## config.mk

```make
export PLATFORM = ihp-sg13g2
export DESIGN_NAME = fir_out_fp16_pack
export DESIGN_NICKNAME = d
export VERILOG_FILES = /design/src/rtl/fir_out_fp16_pack.sv
export SDC_FILE = /design/constraint.sdc
export NUM_CORES = 1
export LEC_CHECK = 0
export BUFFER_PORTS_ARGS = -buffer_cell sg13g2_buf_2
export CAP_MARGIN = 20
export CORE_MARGIN = 20
export CORE_UTILIZATION = 55
export DETAILED_ROUTE_END_ITERATION = 6
export PLACE_DENSITY = 0.86
export SLEW_MARGIN = 20
export SYNTH_ARGS = -nofsm -noshare
export SYNTH_HDL_FRONTEND = slang
export SYNTH_SLANG_ARGS = --single-unit
```

## constraint.sdc

```tcl
create_clock -name clk_fast -period 2.7 [get_ports clk_fast]
set_input_delay 0.135 -clock clk_fast [delete_from_list [all_inputs] [get_ports clk_fast]]
set_output_delay 0.135 -clock clk_fast [all_outputs]
set_load 0.03 [all_outputs]
```

## src/rtl/fir_out_fp16_pack.sv

```systemverilog
// FIR output stage: captures a raw FP29i accumulator sample, normalizes it one
// bit per cycle, rounds it to IEEE FP16 (RNE) and offers it on a valid/ready port.
module fir_out_fp16_pack #(
  parameter int IN_BIAS   = 15,
  parameter int MAN_FRAC  = 20,
  parameter int MAX_SHIFT = 21
) (
  input  logic        clk_fast,
  input  logic        rst_n,
  input  logic        in_valid,
  input  logic [28:0] in_29i,
  input  logic        out_ready,
  input  logic        clr_flags,
  output logic [15:0] out_fp16,
  output logic        out_valid,
  output logic        busy,
  output logic        overrun,
  output logic        ovf,
  output logic        unf
);

  typedef enum logic [1:0] {IDLE, NORM, ROUND, OUT} state_t;

  localparam int EXP_ADJ = 15 - IN_BIAS + 21 - MAN_FRAC;
  localparam logic signed [9:0] EXP_ADJ10 = 10'(EXP_ADJ);

  state_t      state_q;
  logic        in_valid_q;
  logic        s_q;
  logic [5:0]  e_q;
  logic [21:0] m_q;
  logic [4:0]  n_q;
  logic [15:0] res_q;
  logic        ovf_ev_q, unf_ev_q;
  logic [15:0] out_q;
  logic        out_valid_q, busy_q, overrun_q, ovf_q, unf_q;

  logic        capture;
  logic        norm_done;
  logic        drop_ev;

  logic signed [9:0] exp16;
  logic [9:0]  neg;
  logic [4:0]  sh1;
  logic [43:0] m_ext;
  logic [4:0]  fexp;
  logic [9:0]  frac;
  logic        guard, sticky, inc;
  logic [14:0] rsum;
  logic [15:0] res_d;
  logic        ovf_ev_d, unf_ev_d;

  assign capture   = in_valid & ~in_valid_q;
  assign norm_done = (m_q == '0) || m_q[21] || (n_q == 5'(MAX_SHIFT));
  assign drop_ev   = (capture && state_q != IDLE) ||
                     (state_q == OUT && out_valid_q && !out_ready);

  always_comb begin
    exp16    = $signed({4'b0, e_q}) + EXP_ADJ10 - $signed({5'b0, n_q});
    neg      = -exp16;
    sh1      = '0;
    m_ext    = '0;
    fexp     = '0;
    frac     = '0;
    guard    = 1'b0;
    sticky   = 1'b0;
    ovf_ev_d = 1'b0;
    unf_ev_d = 1'b0;
    if (exp16 >= 10'sd1) begin
      frac   = m_q[20:11];
      guard  = m_q[10];
      sticky = |m_q[9:0];
      fexp   = (exp16 >= 10'sd31) ? 5'd31 : exp16[4:0];
    end else begin
      // {M,22'b0} >> (1-exp16-1) keeps every shifted-out bit for the sticky OR
      sh1    = (neg > 10'd22) ? 5'd22 : neg[4:0];
      m_ext  = {m_q, 22'b0} >> sh1;
      frac   = m_ext[43:34];
      guard  = m_ext[33];
      sticky = |m_ext[32:0];
    end
    inc  = guard & (sticky | frac[0]);
    rsum = {fexp, frac} + {14'b0, inc};
    if (m_q == '0) begin
      res_d = {s_q, 15'b0};
    end else if (fexp == 5'd31 || rsum[14:10] == 5'h1F) begin
      res_d    = {s_q, 5'h1F, 10'h0};
      ovf_ev_d = 1'b1;
    end else begin
      res_d    = {s_q, rsum};
      unf_ev_d = (rsum[14:10] == 5'd0);
    end
  end

  always_ff @(posedge clk_fast or negedge rst_n) begin
    if (!rst_n) begin
      state_q     <= IDLE;
      in_valid_q  <= 1'b0;
      s_q         <= 1'b0;
      e_q         <= '0;
      m_q         <= '0;
      n_q         <= '0;
      res_q       <= '0;
      ovf_ev_q    <= 1'b0;
      unf_ev_q    <= 1'b0;
      out_q       <= '0;
      out_valid_q <= 1'b0;
      busy_q      <= 1'b0;
      overrun_q   <= 1'b0;
      ovf_q       <= 1'b0;
      unf_q       <= 1'b0;
    end else begin
      in_valid_q <= in_valid;
      ovf_ev_q   <= 1'b0;
      unf_ev_q   <= 1'b0;
      if (out_valid_q && out_ready) out_valid_q <= 1'b0;
      case (state_q)
        IDLE: if (capture) begin
          s_q     <= in_29i[28];
          e_q     <= in_29i[27:22];
          m_q     <= in_29i[21:0];
          n_q     <= '0;
          state_q <= NORM;
          busy_q  <= 1'b1;
        end
        NORM: if (norm_done) begin
          state_q <= ROUND;
        end else begin
          m_q <= m_q << 1;
          n_q <= n_q + 5'd1;
        end
        ROUND: begin
          res_q    <= res_d;
          ovf_ev_q <= ovf_ev_d;
          unf_ev_q <= unf_ev_d;
          state_q  <= OUT;
        end
        OUT: begin
          if (!out_valid_q || out_ready) begin
            out_q       <= res_q;
            out_valid_q <= 1'b1;
          end
          state_q <= IDLE;
          busy_q  <= 1'b0;
        end
        default: state_q <= IDLE;
      endcase
      // set events take priority over a simultaneous clear
      overrun_q <= (overrun_q & ~clr_flags) | drop_ev;
      ovf_q     <= (ovf_q & ~clr_flags) | ovf_ev_q;
      unf_q     <= (unf_q & ~clr_flags) | unf_ev_q;
    end
  end

  assign out_fp16  = out_q;
  assign out_valid = out_valid_q;
  assign busy      = busy_q;
  assign overrun   = overrun_q;
  assign ovf       = ovf_q;
  assign unf       = unf_q;

endmodule

```

==> results of run 1 <==
placed cells by master (no fill, tap or decap), types with 5 or more instances in the layout:
| cell type | count |
|---|---|
| a221oi_1 | 12 |
| or2_1 | 7 |
| a22oi_1 | 12 |
| xnor2_1 | 14 |
| a21o_1 | 11 |
| nand4_1 | 11 |
| nor2b_1 | 14 |
| buf_2 | 69 |
| buf_1 | 122 |
| nand3_1 | 22 |
| nor2_1 | 38 |
| dfrbpq_1 | 70 |
| nor4_2 | 5 |
| and2_1 | 27 |
| mux2_1 | 41 |
| nor3_1 | 12 |
| a21oi_1 | 45 |
| nor2b_2 | 7 |
| nor4_1 | 9 |
| nand2_1 | 80 |
| and4_1 | 7 |
| nand2b_1 | 18 |
| inv_1 | 23 |
| dfrbpq_2 | 6 |
| buf_8 | 18 |
| o21ai_1 | 64 |
| dlygate4sd3_1 | 25 |
| mux4_1 | 5 |
layout make-up:
cell class              count  area (sq um)  share of cell area, %
flip-flops and latches     76          3734                  32.24
clock inverters             4         21.77                 0.1880
multi-input cells         495          5322                  45.94
clock buffers              17         391.9                  3.383
inverters                  19         103.4                 0.8929
repair buffers            221          2010                  17.36
registers in the layout, summed over array words and instances, names as in the netlist:
| register | flops |
|---|---|
| m_q | 22 |
| out_fp16 | 16 |
| res_q | 16 |
| e_q | 6 |
| n_q | 5 |
| state_q | 2 |
| busy | 1 |
| in_valid_q | 1 |
| out_valid | 1 |
| overrun | 1 |
| ovf | 1 |
| ovf_ev_q | 1 |
| s_q | 1 |
| unf | 1 |
| unf_ev_q | 1 |
through the flow:
step           setup TNS (ns)  cells  utilization, %
3_3_place_gp                0    733           60.21
5_1_grt                -1.617    832           68.28
4_1_cts                     0    783           65.02
3_5_place_dp          -0.8921    733           60.21
2_1_floorplan               0    644               -
6_report             -0.05235    832           68.28
repair_timing:
item | in CTS | in global routing
setup buffers | 9 | 44
pin swaps | 8 | 23
resized for setup | 1 | 34
setup endpoints to repair | 15 | 16
endpoints found under the hold margin | 20 | 5
hold buffers | 20 | 5
path summary, 6_finish.rpt:
| check | from | end | cells after the start |
|---|---|---|---|
| min | in_29i[18] | m_q[18] | 3 |
| min in group asynchronous | rst_n | m_q[8] | 1 |
| max reg2reg | n_q[1] | res_q[13] | 16 |
| min reg2reg | unf_ev_q | unf | 1 |
| max in group asynchronous | rst_n | out_fp16[11] | 4 |
| max | n_q[1] | res_q[13] | 16 |
layer usage:
metal	GRT usage (%)	part of all wire [%]	vias to the layer above
Metal2	25.51	49	2570
Metal3	13.69	40	426
Metal4	0.8055	11	22
Metal1	-	-	2696
Metal5	0	0.30	-
kinds of logic after synthesis:
| group | Yosys count | synth area share, % |
|---|---|---|
| flops | 76 | 38.60 |
| compound gates | 149 | 15.36 |
| mux | 48 | 10.08 |
| simple gates | 280 | 26.09 |
| xor+xnor | 18 | 2.708 |
| buf+inv | 73 | 7.166 |
worst min-delay path, stage by stage:
cell	delay, ns
buf_2	0.06
a21oi_1	0.07
o21ai_1	0.05
power groups by stage:
stage	Clock, mW	Sequential, mW	Combinational, mW
floorplan	0	2.44	2.40
global placement	0	2.46	2.96
detailed placement	0	2.49	3.08
CTS	0.773	2.46	3.13
global route	0.813	2.52	3.78
finish	0.764	2.47	3.51
==> flow_metrics.tcl, run 1 <==
set metrics [dict create \
    synth.top_cell.area_share_pct 38.60 \
    nFillCells 792 \
    wl_per_cell_um 26.72 \
    synth_top_cell_by_area "dfrbpq_1" \
    setup_viol 3 \
    startpoint_type "flip-flop" \
    drv_fanout 1 \
    critPathKind "flip-flop to flip-flop" \
    timing.final.crit_share_pct 100.8 \
    die_width_um 172.4 \
    grt_use_total_pct 9.634 \
    core_area_sq_um 16960 \
    nWellTaps 0 \
    htreeDepth 4 \
    grt_antenna_before_repair 0 \
    cp-end-kind "flip-flop" \
    syn-cell-area_sq_um 9647 \
    ant_nets 0 \
    clock_latency_ns 0.34 \
    gp_congestion 0.5247 \
    synth_seq_cells 76 \
    seqPwrFrac_pct 36.6 \
    dieArea_sq_um 29740 \
    wl_metal2_um 10850 \
    clock_power_share_pct 11.3 \
    critPathMaxFanout 7 \
    cp_num_buf_inv 4 \
    critical_path.top_delay_family "simple AND/OR/NAND/NOR gates" \
    total_leakage_power_nw 416.7 \
    cts_tree "built" \
    synthTopCellsByArea "dfrbpq_1, mux2_1, nand2_1" \
    fin_skew_ns 0.01186 \
    synth_most_common_cell "nand2_1" \
    min_path_type "primary input to flip-flop" \
    holdWs_ns 0.01234 \
    clk_pin_slew_ns 0.04 \
    dominantRegCellSynth "dfrbpq_1" \
    start_util_pct 56.87 \
    nets 864 \
    root_buffer "buf_4" \
    yosys.cell_types.count 34 \
    drt-initial-drc-count 545 \
    rows 34 \
    yosysWarnings 1 \
    viasPerCell 6.868 \
    cp.required_ns 2.90 \
    overflow 0 \
    critical_path.cell_chain "buf_8, nor2b_2, nand4_1, and2_1, a221oi_1, buf_2, a22oi_1, buf_2, mux4_1, buf_1, nand2b_1, nand3_1, a21o_2, nor4_2, mux2_1, o21ai_1" \
    violations "max-fanout violations, negative setup slack" \
    period_needed_ns 2.721 \
    die_y_um 172.4 \
    switching_share_pct 38.69 \
    num_vias 5714 \
    dp_worst_setup_slack_ns -0.1203 \
    pwr-share-comb_pct 52.0 \
    slowest_delay_ns 0.23 \
    wl_metal4_um 2362 \
    yosysSeqAreaShare_pct 38.60 \
    io_buffers 54 \
    slew_viol_final 0 \
    avgSynthCellArea_sq_um 14.98 \
    route.metal3.wl_um 8949 \
    cts_sinks 76 \
    critPathMostFrequentCell "buf_2" \
    synthToLayoutAreaGrowth_pct 20.07 \
    routed_wl_um 22230 \
    dp_hpwl_um 15670 \
    drc 0 \
    pin_count 55 \
    p_sw_mw 2.607 \
    cap_violations 0 \
    dr.pass1.iters 5 \
    power_density_nw_per_um2 581.9 \
    r2r_slack_ns -0.02 \
    hold_viol 0 \
    drive_gt1_share_pct 14.90 \
    clk_path_buf_depth 2 \
    outcome "finished, violations left" \
    synth_commonest_cells "nand2_1, dfrbpq_1, o21ai_1, a21oi_1, mux2_1" \
    max-vdd-ir-drop_mv 14.67 \
    critPathSlowestCell "nand4_1" \
    fin_ws_ns -0.02138 \
    crit_arrival_ns 2.93 \
    num_antenna_cells 0 \
    synth_nets 678 \
    grt_pass1_wl_um 32940 \
    grt_pass1_vias 5117 \
    grt_max_degree 17 \
    tightest_slew_ns 0.4074 \
    place_area_sq_um 10220 \
    numCtsBuffers 17 \
    fin_area_sq_um 11580 \
    max_freq_ghz 0.3675 \
    synth_cells 644 \
    power_mw 6.740 \
    rsz0062_at_grt "true" \
    internal_power_mw 4.132 \
    maxSlewHeadroom_pct 83.75 \
]
(Power assumes the default switching activity.)
==> run 2, diff against run 1 <==
- PLACE_DENSITY: 0.86 -> 0.83
- clock period: 2.7 -> 2.89 ns (I/O delays scaled with it)
==> run 2 against run 1 <==
Effect of this change:
- the run ends with max-fanout violations unresolved
- hold slack better by 0.0052 ns
- combinational power down 15%
- clock-buffer cell count unchanged
- clock skew down 0.0063 ns
- maximum frequency down 3.2%
- die area unchanged
- core utilization down 4.4 points
- critical path depth up 2
- first-iteration DRC count down 30%
- flip-flop and latch count unchanged
- routed wire length down 10%
- non-clock buffer count down 70
- critical endpoint unchanged
- largest cell class unchanged
- largest power group unchanged
==> flow_metrics.tcl, run 2 (synthesized netlist as in run 1, its figures left out) <==
set metrics [dict create \
    outcome "finished, violations left" \
    violations "max-fanout violations" \
    cp_num_buf_inv 6 \
    power_mw 6.011 \
    rows 34 \
    r2r-start "e_q[1]" \
    min_path_cells 2 \
    cap_violations 0 \
    max-vdd-ir-drop_mv 8.750 \
    dieArea_sq_um 29740 \
    die_width_um 172.4 \
    fin_area_sq_um 10840 \
    hold_start "in_29i[27]" \
    hold_viol 0 \
    critical_path.cell_chain "nand3b_1, o21ai_1, buf_1, and3_1, a22oi_1, buf_2, a22oi_1, buf_2, buf_1, a21oi_1, a221oi_1, or3_1, a22oi_1, buf_8, nor4_2, buf_2, mux2_1, o21ai_1" \
    setup_tns_ns 0 \
    overflow 0 \
    cp.required_ns 3.10 \
    drc 0 \
    final_cell_mix "nand2_1, dfrbpq_1, buf_1" \
    setup_viol 0 \
    power_density_nw_per_um2 554.5 \
    layout_commonest_cell "nand2_1" \
    dp_worst_setup_slack_ns -0.02552 \
    drt-initial-drc-count 379 \
    num_vias 5155 \
    numCtsBuffers 17 \
    clock_power_share_pct 11.8 \
    drive_gt1_share_pct 13.25 \
    gp_congestion 0.5326 \
    fin_skew_ns 0.005532 \
    critPathSlowestCell "dfrbpq_1" \
    timing.final.crit_share_pct 97.30 \
    largest_reg_flops 22 \
    die_y_um 172.4 \
    r2r_slack_ns 0.08 \
    io_buffers 54 \
    critical_path.top_delay_family "compound AO/OA/AOI/OAI gates" \
    synthToLayoutAreaGrowth_pct 12.37 \
    period_needed_ns 2.812 \
    routed_wl_um 20000 \
    grt_antenna_before_repair 0 \
    tightest_slew_ns 0.3329 \
    htreeDepth 4 \
    startpoint_type "flip-flop" \
    critPathMaxFanout 8 \
    cts_sinks 76 \
    dr.pass1.iters 5 \
    fin_ws_ns 0.07795 \
    hold-path-endpoint "e_q[5]" \
    viasPerCell 6.765 \
    reg2reg_depth 18 \
    top_register "m_q" \
    clock_latency_ns 0.34 \
    pwr-share-comb_pct 49.8 \
    total_leakage_power_nw 451.3 \
    dp_hpwl_um 15370 \
    wl_per_cell_um 26.24 \
    pin_count 55 \
    clk_path_buf_depth 2 \
    switching_share_pct 37.92 \
    slowest_delay_ns 0.25 \
    post-route-util_pct 63.90 \
    nets 794 \
    drv_fanout 1 \
    cts_tree "built" \
    grt_use_total_pct 9.007 \
    num_antenna_cells 0 \
    internal_power_mw 3.732 \
    nWellTaps 0 \
    grt_max_degree 17 \
    ant_nets 0 \
    p_sw_mw 2.279 \
    critPathKind "flip-flop to flip-flop" \
    root_buffer "buf_4" \
    core_area_sq_um 16960 \
    crit_arrival_ns 3.02 \
    maxSlewHeadroom_pct 86.72 \
    grt_pass1_wl_um 30770 \
    timing.rr.end "res_q[13]" \
    start_util_pct 56.87 \
    slew_viol_final 0 \
    max_freq_ghz 0.3556 \
    grt_pass1_vias 4815 \
    seqPwrFrac_pct 38.4 \
    place_area_sq_um 10060 \
    cp-end-kind "flip-flop" \
    min_path_type "primary input to flip-flop" \
    clk_pin_slew_ns 0.03 \
]
==> run 2: power groups by stage <==
| stage | Sequential (mW) | Clock, mW | Combinational, mW |
|---|---|---|---|
| 2_1_floorplan | 2.28 | 0 | 2.24 |
| 3_3_place_gp | 2.30 | 0 | 2.72 |
| 3_5_place_dp | 2.32 | 0 | 2.82 |
| 4_1_cts | 2.30 | 0.727 | 2.86 |
| 5_1_grt | 2.35 | 0.767 | 3.24 |
| 6_report | 2.31 | 0.710 | 2.99 |
==> run 2: area by class of cell <==
type	instances	area (sq um)
Fill cell	842	6124
Multi-Input combinational cell	495	5249
Sequential cell	76	3725
Timing Repair Buffer	151	1350
Clock buffer	17	391.9
Inverter	19	103.4
Clock inverter	4	21.77
==> run 2: layer usage <==
metal | global-route usage, % | vias to the layer above | wire, um
Metal5 | 0 | - | 10
Metal4 | 0.4647 | 2 | 1429
Metal3 | 13.41 | 250 | 8446
Metal2 | 23.34 | 2346 | 10110
Metal1 | - | 2557 | -
==> run 2: stage by stage <==
| step | cells | hold WS [ns] |
|---|---|---|
| 2_1_floorplan | 644 | 0.1767 |
| 4_1_cts | 742 | 0.001894 |
| 3_3_place_gp | 710 | 0.2419 |
| 3_5_place_dp | 710 | 0.2429 |
| 6_report | 762 | 0.01757 |
| 5_1_grt | 762 | 0.002788 |
==> run 2: what timing repair did <==
item / 4_1_cts / 5_1_grt
hold endpoints to repair: 10 / 0
setup endpoints to repair: 6 / 17
pin swaps: 2 / 17
setup buffers: 1 / 20
hold buffers: 10 / 0
gates resized for setup: 0 / 6
==> run 2: worst reg2reg max path, stage by stage (launching register included) <==
cell	delay [ns]
dfrbpq_1	0.25
nand3b_1	0.15
o21ai_1	0.19
buf_1	0.13
and3_1	0.16
a22oi_1	0.17
buf_2	0.13
a22oi_1	0.07
buf_2	0.13
buf_1	0.13
a21oi_1	0.06
a221oi_1	0.24
or3_1	0.16
a22oi_1	0.10
buf_8	0.12
nor4_2	0.14
buf_2	0.13
mux2_1	0.16
o21ai_1	0.07
==> run 2: worst max-delay path by stage <==
stage                     slack [ns]   endpoint    from  cells past startpoint
after floorplan                 0.29   res_q[5]  n_q[0]                     17
after CTS                      -0.02  res_q[13]  n_q[1]                     13
after detailed placement       -0.03  res_q[13]  e_q[0]                     14
after global routing           -0.07   res_q[9]  e_q[1]                     17
after global placement          0.11   res_q[4]  n_q[1]                     14
final                           0.08  res_q[13]  e_q[1]                     18
